The PDK used here is ASAP7 with modified .lib files: the timing, capacitance and power values were changed, while the .lef, .gds and wire RC files are unchanged. All results below are for the modified .lib, and differ from what the original PDK gives.

## src/rtl/multicycle_control_fsm_pkg.sv

```systemverilog
// Shared definitions for the multicycle RV32I controller.
// Holds the state encodings, the opcodes the controller recognises, and the
// encodings of every datapath select it drives. No ports.
package multicycle_control_fsm_pkg;

  typedef enum logic [3:0] {
    S_FETCH    = 4'd0,
    S_DECODE   = 4'd1,
    S_MEMADR   = 4'd2,
    S_MEMREAD  = 4'd3,
    S_MEMWRITE = 4'd4,
    S_MEMWB    = 4'd5,
    S_EXECUTER = 4'd6,
    S_EXECUTEI = 4'd7,
    S_ALUWB    = 4'd8,
    S_BEQ      = 4'd9,
    S_JAL      = 4'd10
  } state_t;

  localparam logic [6:0] OP_LW  = 7'b0000011;
  localparam logic [6:0] OP_SW  = 7'b0100011;
  localparam logic [6:0] OP_R   = 7'b0110011;
  localparam logic [6:0] OP_I   = 7'b0010011;
  localparam logic [6:0] OP_BEQ = 7'b1100011;
  localparam logic [6:0] OP_JAL = 7'b1101111;

  localparam logic [1:0] RES_ALUOUT    = 2'b00;
  localparam logic [1:0] RES_DATA      = 2'b01;
  localparam logic [1:0] RES_ALURESULT = 2'b10;

  localparam logic [1:0] SRCA_PC    = 2'b00;
  localparam logic [1:0] SRCA_OLDPC = 2'b01;
  localparam logic [1:0] SRCA_RS1   = 2'b10;

  localparam logic [1:0] SRCB_RS2  = 2'b00;
  localparam logic [1:0] SRCB_IMM  = 2'b01;
  localparam logic [1:0] SRCB_FOUR = 2'b10;

  localparam logic [1:0] IMM_I = 2'b00;
  localparam logic [1:0] IMM_S = 2'b01;
  localparam logic [1:0] IMM_B = 2'b10;
  localparam logic [1:0] IMM_J = 2'b11;

  localparam logic [1:0] ALUOP_ADD   = 2'b00;
  localparam logic [1:0] ALUOP_SUB   = 2'b01;
  localparam logic [1:0] ALUOP_FUNCT = 2'b10;

endpackage

```

## src/rtl/multicycle_control_fsm_alu_decoder.sv

```systemverilog
// ALU decoder: maps alu_op plus the instruction function fields to the ALU
// operation code.
// Ports: alu_op (2), funct3 (3), funct7_5, op5 in; alu_control (3) out.
// alu_control: 000 add, 001 sub, 010 and, 011 or, 100 xor, 101 slt.
import multicycle_control_fsm_pkg::*;

module alu_decoder (
  input  logic [1:0] alu_op,
  input  logic [2:0] funct3,
  input  logic       funct7_5,
  input  logic       op5,
  output logic [2:0] alu_control
);

  always_comb begin
    alu_control = 3'b000;
    case (alu_op)
      ALUOP_ADD: alu_control = 3'b000;
      ALUOP_SUB: alu_control = 3'b001;
      ALUOP_FUNCT: begin
        case (funct3)
          // Only R-type (op5=1) can request sub; addi with imm[30]=1 stays add.
          3'b000:  alu_control = (op5 && funct7_5) ? 3'b001 : 3'b000;
          3'b010:  alu_control = 3'b101;
          3'b100:  alu_control = 3'b100;
          3'b110:  alu_control = 3'b011;
          3'b111:  alu_control = 3'b010;
          default: alu_control = 3'b000;
        endcase
      end
      default: alu_control = 3'b000;
    endcase
  end

endmodule

```

## src/rtl/multicycle_control_fsm.sv

```systemverilog
// Main controller for the multicycle RV32I datapath. Steps each instruction
// through fetch, decode, execute, memory and writeback and drives the
// datapath selects / enables. Outputs are decoded from the state register,
// with mem_ready gating the fetch enables and zero gating the branch.
// Ports: clk, reset (sync, active-high), op/funct3/funct7_5 from the IR,
// zero, mem_ready in; pc_write, adr_src, mem_write, ir_write, result_src,
// alu_src_a, alu_src_b, alu_op, alu_control, imm_src, reg_write,
// illegal_op out.
import multicycle_control_fsm_pkg::*;

module multicycle_control_fsm #(
  parameter bit MEM_WAIT_EN = 1'b1
) (
  input  logic       clk,
  input  logic       reset,
  input  logic [6:0] op,
  input  logic [2:0] funct3,
  input  logic       funct7_5,
  input  logic       zero,
  input  logic       mem_ready,
  output logic       pc_write,
  output logic       adr_src,
  output logic       mem_write,
  output logic       ir_write,
  output logic [1:0] result_src,
  output logic [1:0] alu_src_a,
  output logic [1:0] alu_src_b,
  output logic [1:0] alu_op,
  output logic [2:0] alu_control,
  output logic [1:0] imm_src,
  output logic       reg_write,
  output logic       illegal_op
);

  state_t r_state;
  logic   w_mem_ready;

  assign w_mem_ready = MEM_WAIT_EN ? mem_ready : 1'b1;

  always_ff @(posedge clk) begin
    if (reset) begin
      r_state <= S_FETCH;
    end else begin
      case (r_state)
        S_FETCH:    r_state <= w_mem_ready ? S_DECODE : S_FETCH;
        S_DECODE: begin
          case (op)
            OP_LW, OP_SW: r_state <= S_MEMADR;
            OP_R:         r_state <= S_EXECUTER;
            OP_I:         r_state <= S_EXECUTEI;
            OP_BEQ:       r_state <= S_BEQ;
            OP_JAL:       r_state <= S_JAL;
            default:      r_state <= S_FETCH;
          endcase
        end
        S_MEMADR:   r_state <= op[5] ? S_MEMWRITE : S_MEMREAD;
        S_MEMREAD:  r_state <= w_mem_ready ? S_MEMWB : S_MEMREAD;
        S_MEMWRITE: r_state <= w_mem_ready ? S_FETCH : S_MEMWRITE;
        S_MEMWB:    r_state <= S_FETCH;
        S_EXECUTER: r_state <= S_ALUWB;
        S_EXECUTEI: r_state <= S_ALUWB;
        S_ALUWB:    r_state <= S_FETCH;
        S_BEQ:      r_state <= S_FETCH;
        // JAL computes PC+4 into ALUOut, then ALUWB writes it to rd.
        S_JAL:      r_state <= S_ALUWB;
        default:    r_state <= S_FETCH;
      endcase
    end
  end

  always_comb begin
    pc_write   = 1'b0;
    adr_src    = 1'b0;
    mem_write  = 1'b0;
    ir_write   = 1'b0;
    result_src = RES_ALUOUT;
    alu_src_a  = SRCA_PC;
    alu_src_b  = SRCB_RS2;
    alu_op     = ALUOP_ADD;
    reg_write  = 1'b0;
    illegal_op = 1'b0;
    if (reset) begin
      // Present fetch selects but suppress every write while in reset.
      alu_src_b  = SRCB_FOUR;
      result_src = RES_ALURESULT;
    end else begin
      case (r_state)
        S_FETCH: begin
          alu_src_b  = SRCB_FOUR;
          result_src = RES_ALURESULT;
          ir_write   = w_mem_ready;
          pc_write   = w_mem_ready;
        end
        S_DECODE: begin
          alu_src_a = SRCA_OLDPC;
          alu_src_b = SRCB_IMM;
          case (op)
            OP_LW, OP_SW, OP_R, OP_I, OP_BEQ, OP_JAL: illegal_op = 1'b0;
            default:                                  illegal_op = 1'b1;
          endcase
        end
        S_MEMADR: begin
          alu_src_a = SRCA_RS1;
          alu_src_b = SRCB_IMM;
        end
        S_MEMREAD: adr_src = 1'b1;
        S_MEMWRITE: begin
          adr_src   = 1'b1;
          mem_write = 1'b1;
        end
        S_MEMWB: begin
          result_src = RES_DATA;
          reg_write  = 1'b1;
        end
        S_EXECUTER: begin
          alu_src_a = SRCA_RS1;
          alu_op    = ALUOP_FUNCT;
        end
        S_EXECUTEI: begin
          alu_src_a = SRCA_RS1;
          alu_src_b = SRCB_IMM;
          alu_op    = ALUOP_FUNCT;
        end
        S_ALUWB: reg_write = 1'b1;
        S_BEQ: begin
          alu_src_a = SRCA_RS1;
          alu_op    = ALUOP_SUB;
          pc_write  = zero;
        end
        S_JAL: begin
          alu_src_a = SRCA_OLDPC;
          alu_src_b = SRCB_FOUR;
          pc_write  = 1'b1;
        end
        default: ;
      endcase
    end
  end

  always_comb begin
    imm_src = IMM_I;
    case (op)
      OP_SW:   imm_src = IMM_S;
      OP_BEQ:  imm_src = IMM_B;
      OP_JAL:  imm_src = IMM_J;
      default: imm_src = IMM_I;
    endcase
  end

  alu_decoder u_alu_decoder (
    .alu_op      (alu_op),
    .funct3      (funct3),
    .funct7_5    (funct7_5),
    .op5         (op[5]),
    .alu_control (alu_control)
  );

endmodule
```

## config.mk

```make
export PLATFORM = asap7
export DESIGN_NAME = multicycle_control_fsm
export DESIGN_NICKNAME = d
export VERILOG_FILES = /design/src/rtl/multicycle_control_fsm_pkg.sv /design/src/rtl/multicycle_control_fsm_alu_decoder.sv /design/src/rtl/multicycle_control_fsm.sv
export SDC_FILE = /design/constraint.sdc
export NUM_CORES = 1
export LEC_CHECK = 0
export ABC_AREA = 1
export BUFFER_PORTS_ARGS = -buffer_cell BUFx2_ASAP7_75t_R
export CAP_MARGIN = 20
export CORE_MARGIN = 2
export CORE_UTILIZATION = 45
export CORNER = WC
export DETAILED_ROUTE_END_ITERATION = 8
export PLACE_DENSITY = 0.77
export SLEW_MARGIN = 20
export SYNTH_ARGS = -nofsm -noshare
export SYNTH_HDL_FRONTEND = slang
export SYNTH_SLANG_ARGS = --single-unit
export WC_NLDM_LIB_FILES = /design/modified/asap7sc7p5t_AO_RVT_SS_nldm_211120.lib /design/modified/asap7sc7p5t_INVBUF_RVT_SS_nldm_220122.lib /design/modified/asap7sc7p5t_OA_RVT_SS_nldm_211120.lib /design/modified/asap7sc7p5t_SIMPLE_RVT_SS_nldm_211120.lib /design/modified/asap7sc7p5t_SEQ_RVT_SS_nldm_220123.lib
```

## constraint.sdc

```tcl
# times in ps, capacitances in fF
create_clock -name clk -period 360 [get_ports clk]
set_clock_uncertainty 15 [all_clocks]
set_input_delay 72 -clock clk [delete_from_list [all_inputs] [get_ports clk]]
set_output_delay 72 -clock clk [all_outputs]
set_load 1 [all_outputs]
```

## asap7_excerpts/config.mk

```make
# Excerpt of asap7/config.mk
# A value set with ?= is a default, which the design's own settings replace.
export DONT_USE_CELLS          = *x1p*_ASAP7* *xp*_ASAP7*
export DONT_USE_CELLS          += SDF* ICG*
export IO_PLACER_H             ?= M4
export IO_PLACER_V             ?= M5
export PLACE_DENSITY ?= 0.60
export MIN_ROUTING_LAYER       ?= M2
export MIN_CLK_ROUTING_LAYER   ?= M4
export MAX_ROUTING_LAYER       ?= M7
```

## asap7_excerpts/tech.lef

```lef
# Excerpt of asap7/lef/asap7_tech_1x_201209.lef
LAYER M1
  TYPE ROUTING ;
  DIRECTION VERTICAL ;
  PITCH 0.036 ;
  WIDTH 0.018 ;
END M1
LAYER M2
  TYPE ROUTING ;
  DIRECTION HORIZONTAL ;
  WIDTH 0.018 ;
  PITCH 0.045 0.036 ;
END M2
LAYER M3
  TYPE ROUTING ;
  DIRECTION VERTICAL ;
  PITCH 0.036 ;
  WIDTH 0.018 ;
END M3
LAYER M4
  TYPE ROUTING ;
  DIRECTION HORIZONTAL ;
  PITCH 0.048 ;
  WIDTH 0.024 ;
END M4
LAYER M5
  TYPE ROUTING ;
  DIRECTION VERTICAL ;
  PITCH 0.048 ;
  WIDTH 0.024 ;
END M5
LAYER M6
  TYPE ROUTING ;
  DIRECTION HORIZONTAL ;
  PITCH 0.064 ;
  WIDTH 0.032 ;
END M6
LAYER M7
  TYPE ROUTING ;
  DIRECTION VERTICAL ;
  PITCH 0.064 ;
  WIDTH 0.032 ;
  TYPE ROUTING ;
  DIRECTION VERTICAL ;
END M7
# Excerpt of asap7/lef/asap7sc7p5t_28_R_1x_220121a.lef
SITE asap7sc7p5t
  CLASS CORE ;
  SIZE 0.054 BY 0.270 ;
END asap7sc7p5t
```

## asap7_excerpts/setRC.tcl

```tcl
# Excerpt of asap7/setRC.tcl
# kohm/um and fF/um, for estimates until the routed wires are extracted.
set_layer_rc -layer M2 -resistance 4.62311E-02 -capacitance 1.84542E-01
set_layer_rc -layer M3 -resistance 3.63251E-02 -capacitance 1.53955E-01
set_layer_rc -layer M4 -resistance 2.03083E-02 -capacitance 1.89434E-01
set_layer_rc -layer M5 -resistance 1.93005E-02 -capacitance 1.71593E-01
set_layer_rc -layer M6 -resistance 1.18619E-02 -capacitance 1.76146E-01
set_layer_rc -layer M7 -resistance 1.25311E-02 -capacitance 1.47030E-01
set_wire_rc -signal -resistance 3.23151E-02 -capacitance 1.73323E-01
set_wire_rc -clock -resistance 5.13971E-02 -capacitance 1.44549E-01
```

## asap7_excerpts/modified/cells.lib

```liberty
/* Modified .lib (not the original ASAP7 values) */
/* An excerpt, not the whole library; the values are the modified ones that the flow read. It holds,
   for a selection of cell families, the type with the most total area after synthesis (run 1). It
   also covers part of the worst setup path after layout (run 1). Delay tables are given for some
   arcs of that path, cut to the rows and columns near its slews and loads. The other tables are
   samples, cut to their first index points. Units and nominal conditions, the same in each file,
   are given once. Other cells, attributes and tables are omitted. */
/* /design/modified/asap7sc7p5t_AO_RVT_SS_nldm_211120.lib (modified) */
library (asap7sc7p5t_AO_RVT_SS_nldm_211120) {
  delay_model : table_lookup;
  capacitive_load_unit (1,ff);
  leakage_power_unit : "1pW";
  time_unit : "1ps";
  voltage_unit : "1V";
  nom_voltage : 0.63;
  lu_table_template (delay_template_7x7_x1) {
    variable_1 : input_net_transition;
    variable_2 : total_output_net_capacitance;
  }
  power_lut_template (power_template_7x7_x1) {
    variable_1 : input_transition_time;
    variable_2 : total_output_net_capacitance;
  }
  cell (AOI21x1_ASAP7_75t_R) {
    area : 0.11664;
    leakage_power () {
      value : 1935.38;
    }
    pin (Y) {
      direction : output;
      function : "(!A1 * !B) + (!A2 * !B)";
      timing () {
        related_pin : "A1";
        timing_sense : negative_unate;
        timing_type : combinational;
        cell_rise (delay_template_7x7_x1) {
          index_1 ("5, 10, 20");
          index_2 ("0.36, 0.72, 1.44");
          values ( \
            "12.1649, 14.6477, 19.4282", \
            "13.3657, 15.8666, 20.7162", \
            "15.6382, 18.2612, 23.1364" \
          );
        }
      }
      internal_power () {
        related_pin : "B";
        when : "(!A1 * !A2)";
        rise_power (power_template_7x7_x1) {
          index_1 ("5, 10, 20");
          index_2 ("0.36, 0.72, 1.44");
          values ( \
            "0.170554, 0.172643, 0.174674", \
            "0.167615, 0.168722, 0.171597", \
            "0.164223, 0.165313, 0.166583" \
          );
        }
      }
    }
    pin (A1) {
      direction : input;
      capacitance : 1.26622;
    }
    pin (A2) {
      direction : input;
      capacitance : 1.08898;
    }
    pin (B) {
      direction : input;
      capacitance : 1.31161;
    }
  }
}
/* /design/modified/asap7sc7p5t_INVBUF_RVT_SS_nldm_220122.lib (modified) */
library (asap7sc7p5t_INVBUF_RVT_SS_nldm_211120) {
  lu_table_template (delay_template_7x7_x1) {
    variable_1 : input_net_transition;
    variable_2 : total_output_net_capacitance;
  }
  cell (BUFx6f_ASAP7_75t_R) {
    area : 0.1458;
    leakage_power () {
      value : 9844.42;
    }
    pin (Y) {
      direction : output;
      function : "A";
      timing () {
        related_pin : "A";
        timing_sense : positive_unate;
        timing_type : combinational;
        cell_fall (delay_template_7x7_x1) {
          index_1 ("20, 40");
          index_2 ("2.88, 5.76, 11.52");
          values ( \
            "40.9076, 45.7133, 53.7301", \
            "50.6781, 55.5166, 63.4913" \
          );
        }
      }
    }
    pin (A) {
      direction : input;
      capacitance : 1.27593;
    }
  }
  cell (INVx1_ASAP7_75t_R) {
    area : 0.04374;
    leakage_power () {
      value : 643.514;
    }
    pin (Y) {
      direction : output;
      function : "!A";
    }
    pin (A) {
      direction : input;
      capacitance : 0.601917;
    }
  }
  cell (INVx4_ASAP7_75t_R) {
    area : 0.08748;
    pin (Y) {
      direction : output;
      function : "!A";
      timing () {
        related_pin : "A";
        timing_sense : negative_unate;
        timing_type : combinational;
        cell_rise (delay_template_7x7_x1) {
          index_1 ("20, 40, 80");
          index_2 ("2.88, 5.76, 11.52");
          values ( \
            "17.9967, 24.1587, 35.6994", \
            "23.8259, 32.3125, 45.0357", \
            "31.4344, 43.3448, 61.0473" \
          );
        }
      }
    }
    pin (A) {
      direction : input;
      capacitance : 2.25778;
    }
  }
}
/* /design/modified/asap7sc7p5t_OA_RVT_SS_nldm_211120.lib (modified) */
library (asap7sc7p5t_OA_RVT_SS_nldm_211120) {
  lu_table_template (delay_template_7x7_x1) {
    variable_1 : input_net_transition;
    variable_2 : total_output_net_capacitance;
  }
  cell (OAI21x1_ASAP7_75t_R) {
    area : 0.11664;
    leakage_power () {
      value : 2081.04;
    }
    pin (Y) {
      direction : output;
      function : "(!A1 * !A2) + (!B)";
      timing () {
        related_pin : "A1";
        timing_sense : negative_unate;
        timing_type : combinational;
        cell_rise (delay_template_7x7_x1) {
          index_1 ("5, 10");
          index_2 ("0.72, 1.44, 2.88");
          values ( \
            "20.2502, 26.5163, 38.8561", \
            "22.1407, 28.377, 40.8055" \
          );
        }
      }
    }
    pin (A1) {
      direction : input;
      capacitance : 1.21332;
    }
    pin (A2) {
      direction : input;
      capacitance : 1.03175;
    }
    pin (B) {
      direction : input;
      capacitance : 1.37772;
    }
  }
}
/* /design/modified/asap7sc7p5t_SIMPLE_RVT_SS_nldm_211120.lib (modified) */
library (asap7sc7p5t_SIMPLE_RVT_SS_nldm_211120) {
  lu_table_template (delay_template_7x7_x1) {
    variable_1 : input_net_transition;
    variable_2 : total_output_net_capacitance;
  }
  power_lut_template (power_template_7x7_x1) {
    variable_1 : input_transition_time;
    variable_2 : total_output_net_capacitance;
  }
  cell (AND3x4_ASAP7_75t_R) {
    area : 0.20412;
    leakage_power () {
      value : 5562.94;
    }
    pin (Y) {
      direction : output;
      function : "(A * B * C)";
      timing () {
        related_pin : "A";
        timing_sense : positive_unate;
        timing_type : combinational;
        cell_fall (delay_template_7x7_x1) {
          index_1 ("40, 80, 160");
          index_2 ("2.88, 5.76");
          values ( \
            "66.4708, 73.6885", \
            "84.4625, 91.9044", \
            "109.488, 117.75" \
          );
        }
      }
    }
    pin (A) {
      direction : input;
      capacitance : 1.04121;
    }
    pin (B) {
      direction : input;
      capacitance : 0.994157;
    }
    pin (C) {
      direction : input;
      capacitance : 1.02984;
    }
  }
  cell (NAND2x1_ASAP7_75t_R) {
    area : 0.08748;
    leakage_power () {
      value : 1703.23;
    }
    pin (Y) {
      direction : output;
      function : "(!A) + (!B)";
      internal_power () {
        related_pin : "B";
        rise_power (power_template_7x7_x1) {
          index_1 ("5, 10, 20");
          index_2 ("0.72, 1.44");
          values ( \
            "0.182704, 0.188419", \
            "0.1752, 0.182356", \
            "0.169374, 0.173233" \
          );
        }
      }
    }
    pin (A) {
      direction : input;
      capacitance : 1.14687;
    }
    pin (B) {
      direction : input;
      capacitance : 1.14631;
    }
  }
  cell (NAND2x2_ASAP7_75t_R) {
    area : 0.1458;
    pin (Y) {
      direction : output;
      function : "(!A) + (!B)";
      timing () {
        related_pin : "A";
        timing_sense : negative_unate;
        timing_type : combinational;
        cell_rise (delay_template_7x7_x1) {
          index_1 ("40, 80, 160");
          index_2 ("2.88, 5.76");
          values ( \
            "32.1051, 41.6159", \
            "43.3168, 55.5689", \
            "58.9374, 75.5918" \
          );
        }
      }
    }
    pin (A) {
      direction : input;
      capacitance : 2.22111;
    }
    pin (B) {
      direction : input;
      capacitance : 2.36958;
    }
  }
  cell (NOR2x1_ASAP7_75t_R) {
    area : 0.08748;
    leakage_power () {
      value : 1893.54;
    }
    pin (Y) {
      direction : output;
      function : "(!A * !B)";
    }
    pin (A) {
      direction : input;
      capacitance : 1.02482;
    }
    pin (B) {
      direction : input;
      capacitance : 1.04166;
    }
  }
  cell (NOR2x2_ASAP7_75t_R) {
    area : 0.1458;
    pin (Y) {
      direction : output;
      function : "(!A * !B)";
      timing () {
        related_pin : "A";
        timing_sense : negative_unate;
        timing_type : combinational;
        cell_fall (delay_template_7x7_x1) {
          index_1 ("20, 40, 80");
          index_2 ("2.88, 5.76");
          values ( \
            "27.3339, 36.6187", \
            "36.6821, 46.6251", \
            "50.298, 63.7819" \
          );
        }
      }
    }
    pin (A) {
      direction : input;
      capacitance : 1.97304;
    }
    pin (B) {
      direction : input;
      capacitance : 2.10067;
    }
  }
  cell (OR3x1_ASAP7_75t_R) {
    area : 0.08748;
    leakage_power () {
      value : 2187.17;
    }
    pin (Y) {
      direction : output;
      function : "(A) + (B) + (C)";
      timing () {
        related_pin : "A";
        timing_sense : positive_unate;
        timing_type : combinational;
        cell_rise (delay_template_7x7_x1) {
          index_1 ("5, 10, 20");
          index_2 ("0.72, 1.44");
          values ( \
            "26.7586, 33.5375", \
            "29.1844, 35.9967", \
            "34.0222, 40.7983" \
          );
        }
      }
    }
    pin (A) {
      direction : input;
      capacitance : 0.708441;
    }
    pin (B) {
      direction : input;
      capacitance : 0.659065;
    }
    pin (C) {
      direction : input;
      capacitance : 0.659737;
    }
  }
  cell (XOR2x2_ASAP7_75t_R) {
    area : 0.16038;
    leakage_power () {
      value : 4509.4;
    }
    pin (Y) {
      direction : output;
      function : "(A * !B) + (!A * B)";
      timing () {
        related_pin : "A";
        timing_sense : positive_unate;
        timing_type : combinational;
        when : "!B";
        cell_rise (delay_template_7x7_x1) {
          index_1 ("5, 10, 20");
          index_2 ("1.44, 2.88");
          values ( \
            "49.2428, 58.3446", \
            "51.4142, 60.4965", \
            "55.1546, 64.2366" \
          );
        }
      }
    }
    pin (A) {
      direction : input;
      capacitance : 0.83031;
    }
    pin (B) {
      direction : input;
      capacitance : 0.883133;
    }
  }
}
/* /design/modified/asap7sc7p5t_SEQ_RVT_SS_nldm_220123.lib (modified) */
library (asap7sc7p5t_SEQ_RVT_SS_nldm_220123) {
  lu_table_template (delay_template_7x7) {
    variable_1 : input_net_transition;
    variable_2 : total_output_net_capacitance;
  }
  power_lut_template (passive_power_template_7x1) {
    variable_1 : input_transition_time;
  }
  cell (DFFHQNx1_ASAP7_75t_R) {
    area : 0.2916;
    leakage_power () {
      value : 3966.78;
    }
    pin (QN) {
      direction : output;
      function : "IQN";
      timing () {
        related_pin : "CLK";
        timing_sense : non_unate;
        timing_type : rising_edge;
        cell_fall (delay_template_7x7) {
          index_1 ("20, 40, 80");
          index_2 ("2.88, 5.76");
          values ( \
            "82.3539, 98.7392", \
            "88.2283, 104.616", \
            "97.3658, 113.752" \
          );
        }
      }
    }
    pin (CLK) {
      direction : input;
      capacitance : 0.513634;
      internal_power () {
        when : "(!D * !QN)";
        fall_power (passive_power_template_7x1) {
          index_1 ("5, 10");
          values ( \
            "0.338476, 0.336899" \
          );
        }
      }
    }
    pin (D) {
      direction : input;
      capacitance : 0.603435;
    }
    ff (IQN,IQNN) {
      clocked_on : "CLK";
      next_state : "!D";
    }
  }
}
```

# results with the modified .lib
Use of the excerpt's cells after synthesis (run 1)
instances and area
  cell              number  total area (µm²)
  AOI21x1           10      1.166
  DFFHQNx1          4       1.166
  NAND2x1           11      0.962
  NOR2x1            11      0.962
  INVx1             18      0.787
  NAND2x2           5       0.729
  NOR2x2            4       0.583
  BUFx6f            3       0.437
  AND3x4            2       0.408
  OAI21x1           3       0.350
  XOR2x2            1       0.160
  INVx4             1       0.087
  OR3x1             1       0.087
  other types (13)  29      3.295
  total             103     11.183

Worst setup path after layout (run 1), arc by arc
With extracted wires. A load is pins plus wire; the timer also models wire resistance, so a delay can differ from the table's value at that load.

start of the path
  kind = reg2out
  launch clock arrival = 76.2 ps

arcs
  cell      pins       transitions   wire delay to the input (ps)  input slew (ps)  load (fF)  arc delay (ps)
  DFFHQNx1  CLK -> QN  rise -> fall  0.0                           24.1             4.61       93.2
  INVx4     A -> Y     fall -> rise  0.3                           64.0             5.24       36.8
  NOR2x2    A -> Y     rise -> fall  0.5                           45.5             5.61       48.3
  NAND2x2   A -> Y     fall -> rise  0.3                           59.0             3.20       38.5
  NOR2x2    B -> Y     rise -> fall  0.5                           42.8             5.59       44.6
  AND3x4    A -> Y     fall -> fall  0.5                           51.8             1.72       68.8
  BUFx6f    A -> Y     fall -> fall  0.3                           21.7             1.36       39.2

at the end point
  arrival = 448.0 ps
  data required time = 273.0 ps
  slack = -175.0 ps

# results with the modified .lib
==> results of run 1 <==
==> placed cells by master, fill, tap and decap left out, types with 5 or more instances in the layout <==
cell type,count
AO21x1_ASAP7_75t_R,8
AOI21x1_ASAP7_75t_R,10
BUFx2_ASAP7_75t_R,46
BUFx3_ASAP7_75t_R,19
BUFx6f_ASAP7_75t_R,13
INVx1_ASAP7_75t_R,10
INVx2_ASAP7_75t_R,8
INVx4_ASAP7_75t_R,5
NAND2x1_ASAP7_75t_R,6
NAND2x2_ASAP7_75t_R,10
NOR2x1_ASAP7_75t_R,6
NOR2x2_ASAP7_75t_R,9
==> per-layer routing <==
layer	part of all wire	vias up	global-route usage
M7	0	-	0
M6	0	0	0
M5	0.028	2	0.0230
M4	0.086	26	0.0165
M3	0.56	104	0.133
M2	0.33	657	0.102
M1	-	486	-
==> through the flow <==
| stage | cell area (um2) | util | instances |
|---|---|---|---|
| global placement | 17.3 | 0.768 | 204 |
| CTS | 19.8 | 0.878 | 214 |
| finish | 21.2 | 0.939 | 218 |
| global route | 21.2 | 0.939 | 218 |
| floorplan | 11.5 | - | 103 |
| detailed placement | 17.3 | 0.768 | 204 |
==> synthesized netlist by cell type (all sizes together) <==
master / number
AO21: 9
OR3: 1
AND2: 2
AOI211: 2
XOR2: 1
NOR3: 2
OA21: 1
OAI21: 3
AO31: 2
AND3: 5
AOI22: 1
NOR2: 15
DFFHQN: 4
NAND2: 16
INV: 24
BUF: 3
NAND3: 2
AOI21: 10
==> worst max-delay path: stages, from the launching register on <==
cell,delay [ps]
DFFHQNx1_ASAP7_75t_R,93
INVx4_ASAP7_75t_R,37
NOR2x2_ASAP7_75t_R,48
NAND2x2_ASAP7_75t_R,39
NOR2x2_ASAP7_75t_R,45
AND3x4_ASAP7_75t_R,69
BUFx6f_ASAP7_75t_R,39
==> power groups by stage <==
stage	Sequential (mW)	Clock (mW)	Combinational [mW]
after floorplan	0.00876	0	0.0131
after global placement	0.00916	0	0.0217
after detailed placement	0.00917	0	0.0221
after CTS	0.00906	0.0106	0.0269
after global routing	0.00925	0.0113	0.0308
final	0.00923	0.0112	0.0299
==> cells by family after synthesis <==
kind of cell | Yosys count
and+or+nand+nor | 43
AOI/OAI and AO/OA | 28
buffers and inverters | 27
DFF | 4
xor gates and xnor gates | 1
==> final timing paths <==
path	slack, ps	depth (start not counted)	start	end
min	108	5	op[5]	r_state[0]$_SDFF_PP0_
max	-175	6	r_state[3]$_SDFF_PP0_	alu_control[2]
min reg2reg	189	4	r_state[1]$_SDFF_PP0_	r_state[0]$_SDFF_PP0_
max reg2reg	-43	7	r_state[1]$_SDFF_PP0_	r_state[3]$_SDFF_PP0_
==> repair_timing <==
item,CTS,global route
setup endpoints to repair,23,23
pin swaps,14,18
gates resized for setup,60,24
setup buffers,8,8
==> area by class of cell <==
type,instances,area [um2]
clock buffers,3,0.219
fillers,62,1.39
inverters,24,1.46
multi-input cells,72,9.46
flip-flops and latches,4,1.21
well taps,34,0.991
repair buffers,81,7.83
==> results.txt, run 1 <==
----------------------------------------------------
[GRT]
  Gr usage total ... 0.0576
  Via count of the first global-routing pass ... between 1,000 and 1,500
  Global-route wire length before repair ... 586 um
  Pin count of the biggest net entering global routing ... 7
  Leftover overflow at the end of global routing ... 0

[Synth]
  Area share of and/or/nand/nor cells after synthesis ... 0.432
  Yosys cell types ... 26
  Sequential cell area fraction in the yosys report ... 0.104
  Share of the synthesized area in the top cell type ... 0.104
  Synth top area cells ... DFFHQNx1_ASAP7_75t_R 10%, AOI21x1_ASAP7_75t_R 10%, NAND2x1_ASAP7_75t_R 8.6%
  Synthesized net count ... between 100 and 150
  Parity-gate share of the synthesized area counting xor and xnor cells ... 0.0143
  Synthesized netlist cell count ... around 100
  Arithmetic-cell share of the synthesized area counting full adders, half adders and majority gates ... 0
  Complex-gate fraction of the synthesized area ... 0.302
  Warning count from the yosys run ... 1
  Flop and latch count out of synthesis ... 4
  Post-synthesis instance area ... ~11 um2
  Main combinational cell family by area after synthesis ... simple AND/OR/NAND/NOR gates
  Average footprint of a synthesized cell ... around 0.11 um2
  Area leader, netlist ... DFFHQNx1_ASAP7_75t_R

[Drt]
  Detailed router's first-iteration violation count ... 15
  M3 WL ... around 260 um
  Mean number of vias per cell ... 5.85
  Final ANT Viol Nets ... 0
  Wire length on M2 ... approximately 150 um
  Sum of M4 wire segment lengths after detailed routing ... 40 um
  DR WL/cell ... 2.12 um
  Routed wire length ... approximately 460 um
  # DRC ... 0
  Number of optimization iterations in the first detailed-route pass ... 4
  Via Count ... around 1,300

[Outcome]
  Violated checks ... setup timing
  Run status ... complete, but fails checks

[Critical path]
  Required @ worst endpoint ... between 200 and 300 ps
  Crit path kind ... reg -> out
  Max Fanout on Critical Path ... 5
  Crit path launch type ... flop
  Kind of end point of the critical path ... primary output
  Arrival time reported for the critical path endpoint ... 448 ps

[CTS]
  Clock sink count ... 4
  Root Driver ... BUFx2_ASAP7_75t_R
  CTS tree ... built
  Number of clock buffers inserted by TritonCTS ... 3
  Max Buffers Root-to-Sink ... 2
  Later-pin clock latency in the skew report ... between 70 and 80 ps
  H-tree depth ... 1
  Post-CTS Hold Fix Bufs ... 0
  Clock input transition at the sequential cells of the worst setup and hold paths ... ~25 ps

[Power]
  Total internal power ... about 0.028 mW
  Seq pwr share ... 0.183
  Pwr/cell area ... 2380 mW/mm2
  Lkg Pwr ... roughly 540 nW
  Switching power of the nets ... ~0.021 mW
  Share of total power in the clock network ... 0.223
  Share of total power in combinational logic ... 0.594
  Proportion of total power due to net switching ... 0.423
  Power, Total ... approximately 0.050 mW
  Maximum vdd ir drop ... around 1.7 mV

[Finish]
  Largest Register ... r_state
  Antenna cells ... 0
  Layout Nets ... roughly 200
  Area growth syn-to-layout ... 89.3%
  Max FFs per register ... 4
  Ratio of cells with drive above 1 in the final layout ... 0.728
  Leading registers by flop count ... r_state x4

[Floorplanning]
  Std-Cell Rows ... 17
  Floorplan die width ... between 8 and 9 um
  Die ar. ... ~80 um2
  Starting Density ... 0.496
  Number of placed I/O pins ... 34
  Core outline area ... roughly 23 um2
  Vert. Die Dim ... around 9.0 um

[STA]
  Slack of the critical path ... -175 ps
  Worst hold slack ... 108 ps
  Least-Margin Pin Slew ... ~110 ps
  Unrepaired setup endpoints after global routing ... true
  Achievable frequency ... roughly 1900 MHz
  Number of setup violations in the final report ... 22
  Fin crit share ... 1.49
  Setup_tns ... -2672 ps
  Final-report hold violation count ... 0
  Shortest period the worst path allows ... about 540 ps
  Pins over their slew limit ... 0
  Worst slew margin relative to its limit ... 0.660

[Job]
  Max-cap viol count ... 0

[Place]
  Routability congestion estimate from global placement ... 0.533
  Number of I/O port buffers ... 33
  Placed wire-length estimate after detailed placement ... roughly 270 um
  Pre-CTS worst setup slack ... -95.8 ps

[Min path]
  Hold Path Class ... in -> reg

----------------------------------------------------
No activity file was read; power rests on OpenSTA's default activity.
==> run 2, diff against run 1 <==
--- a/config.mk
+++ b/config.mk
@@ -13,6 +13,7 @@
 export CORNER = WC
 export DETAILED_ROUTE_END_ITERATION = 8
 export PLACE_DENSITY = 0.77
+export SKIP_CTS_REPAIR_TIMING = 1
 export SLEW_MARGIN = 20
 export SYNTH_ARGS = -nofsm -noshare
 export SYNTH_HDL_FRONTEND = slang
# results with the modified .lib
==> run 2 against run 1 <==
Net effect: the flow still finishes with violations (setup timing); utilization fell by 3.9 points; sequential power fell by 2%; final area shrank 4.2%; combinational power is 5% lower; critical endpoint is now pc_write.
==> results.txt, run 2 (synthesis gave the netlist of run 1 again) <==
----------------------------------------------------
[STA]
  Shortest period the worst path allows ... roughly 530 ps
  Final-report hold violation count ... 0
  Slack of the critical path ... -168 ps
  Worst slew margin relative to its limit ... 0.687
  Least-Margin Pin Slew ... 100 ps
  Number of setup violations in the final report ... 22
  Achievable frequency ... ~1900 MHz
  Unrepaired setup endpoints after global routing ... true
  Setup_tns ... -2595 ps
  Pins over their slew limit ... 0
  Worst hold slack ... roughly 100 ps
  Fin crit share ... 1.47

[Finish]
  Layout Nets ... between 150 and 200
  Non-filler instance count after layout ... ~220
  Most frequent cells in the layout ... 51 x BUFx2_ASAP7_75t_R, 16 x BUFx3_ASAP7_75t_R, 13 x INVx1_ASAP7_75t_R, 10 x AOI21x1_ASAP7_75t_R
  Area of all placed cells without fillers ... roughly 20 um2
  Area growth syn-to-layout ... 81.4%
  Leading registers by flop count ... r_state x4
  Most common library cell in the layout ignoring fill and taps ... BUFx2_ASAP7_75t_R
  Antenna cells ... 0
  End-of-flow core utilization ... 0.899
  Largest Register ... r_state
  Max FFs per register ... 4
  Ratio of cells with drive above 1 in the final layout ... 0.691

[Power]
  Maximum vdd ir drop ... around 1.4 mV
  Power, Total ... 0.0480 mW
  Lkg Pwr ... slightly below 500 nW
  Pwr/cell area ... ~2400 mW/mm2

[Drt]
  Final ANT Viol Nets ... 0
  DR WL/cell ... about 1.8 um
  M3 WL ... 203 um
  Number of optimization iterations in the first detailed-route pass ... 3
  Routed wire length ... around 390 um
  Via Count ... ~1,200
  Sum of M4 wire segment lengths after detailed routing ... between 40 and 50 um
  Mean number of vias per cell ... between 5 and 6
  Detailed router's first-iteration violation count ... 12
  Wire length on M2 ... around 130 um
  # DRC ... 0

[Floorplanning]
  Number of placed I/O pins ... 34
  Die ar. ... 80.7 um2
  Vert. Die Dim ... ~9.0 um
  Starting Density ... 0.496
  Core outline area ... around 23 um2
  Floorplan die width ... between 8 and 9 um
  Std-Cell Rows ... 17

[Critical path]
  Crit path launch type ... flop
  Arrival time reported for the critical path endpoint ... around 440 ps
  Crit path kind ... reg -> out
  Required @ worst endpoint ... 273 ps
  Length in cells of the worst reg-to-reg path ... 7
  Worst Setup EP ... pc_write
  End of the worst register-to-register path ... r_state[3]$_SDFF_PP0_
  Start of the worst register-to-register path ... r_state[3]$_SDFF_PP0_
  Critical path launch point ... r_state[3]$_SDFF_PP0_
  Max Fanout on Critical Path ... 3
  Reg-to-reg slack, setup ... -42 ps
  Kind of end point of the critical path ... primary output

[Place]
  Placed Instances ... 204
  Number of I/O port buffers ... 33
  Placed wire-length estimate after detailed placement ... between 200 and 300 um
  Area after DPL ... 17.3 um2
  Routability congestion estimate from global placement ... approximately 0.53
  Pre-CTS worst setup slack ... -95.8 ps

[Min path]
  Hold Path Class ... in -> reg

[CTS]
  Clock sink count ... 4
  CTS tree ... built
  Root Driver ... BUFx2_ASAP7_75t_R
  Clock input transition at the sequential cells of the worst setup and hold paths ... approximately 21 ps
  Max Buffers Root-to-Sink ... 2
  Number of clock buffers inserted by TritonCTS ... 3
  Later-pin clock latency in the skew report ... ~77 ps
  H-tree depth ... 1

[GRT]
  Gr usage total ... 0.0454
  Leftover overflow at the end of global routing ... 0
  Via count of the first global-routing pass ... roughly 1,100
  Pin count of the biggest net entering global routing ... 7
  Global-route wire length before repair ... ~470 um

[Outcome]
  Violated checks ... setup timing
  Run status ... complete, but fails checks

[Job]
  Max-cap viol count ... 0

----------------------------------------------------
==> run 2: changes by cell type in the layout (fill, tap and decap cells not counted), moves of 2 or more <==
cell                change
BUFx2_ASAP7_75t_R       +5
INVx1_ASAP7_75t_R       +3
INVx4_ASAP7_75t_R       -2
INVx2_ASAP7_75t_R       -3
BUFx6f_ASAP7_75t_R      -4
BUFx3_ASAP7_75t_R       -3
==> run 2: metal layers <==
layer / vias to the layer above / share of wire / track usage
M2: 634 / 0.32 / 0.0815
M3: 93 / 0.52 / 0.101
M1: 479 / - / -
M5: 0 / 0.039 / 0.0188
M4: 20 / 0.11 / 0.0160
M6: 0 / 0 / 0
M7: - / 0 / 0
==> run 2: worst min-delay path by stage <==
stage	cells past startpoint	endpoint	slack, ps	from
after CTS	5	r_state[1]$_SDFF_PP0_	106	mem_ready
final	5	r_state[0]$_SDFF_PP0_	103	op[5]
after global routing	5	r_state[0]$_SDFF_PP0_	107	op[5]
after global placement	4	r_state[2]$_SDFF_PP0_	179	r_state[2]$_SDFF_PP0_
after floorplan	3	r_state[0]$_SDFF_PP0_	95	op[5]
after detailed placement	4	r_state[2]$_SDFF_PP0_	184	r_state[2]$_SDFF_PP0_
==> run 2: final cells by class <==
class                   instances  area, um2
multi-input cells              72       9.21
well taps                      34      0.991
fillers                        87       2.27
repair buffers                 78       7.23
clock buffers                   3      0.219
flip-flops and latches          4       1.21
inverters                      24       1.41
==> run 2: report_power, final <==
part	switching (mW)	internal, mW	leakage [nW]
sequential	0.000857	0.00816	15.2
clock	0.00427	0.00634	4.92
combinational	0.0144	0.0135	473
total	0.0195	0.0280	493
==> run 2: critical path, stage by stage (launching register included) <==
cell                  delay [ps]
DFFHQNx1_ASAP7_75t_R          94
INVx4_ASAP7_75t_R             32
NAND2x1_ASAP7_75t_R           41
INVx2_ASAP7_75t_R             42
NAND2x2_ASAP7_75t_R           25
INVx1_ASAP7_75t_R             32
AOI21x1_ASAP7_75t_R           27
OAI21x1_ASAP7_75t_R           23
BUFx2_ASAP7_75t_R             48
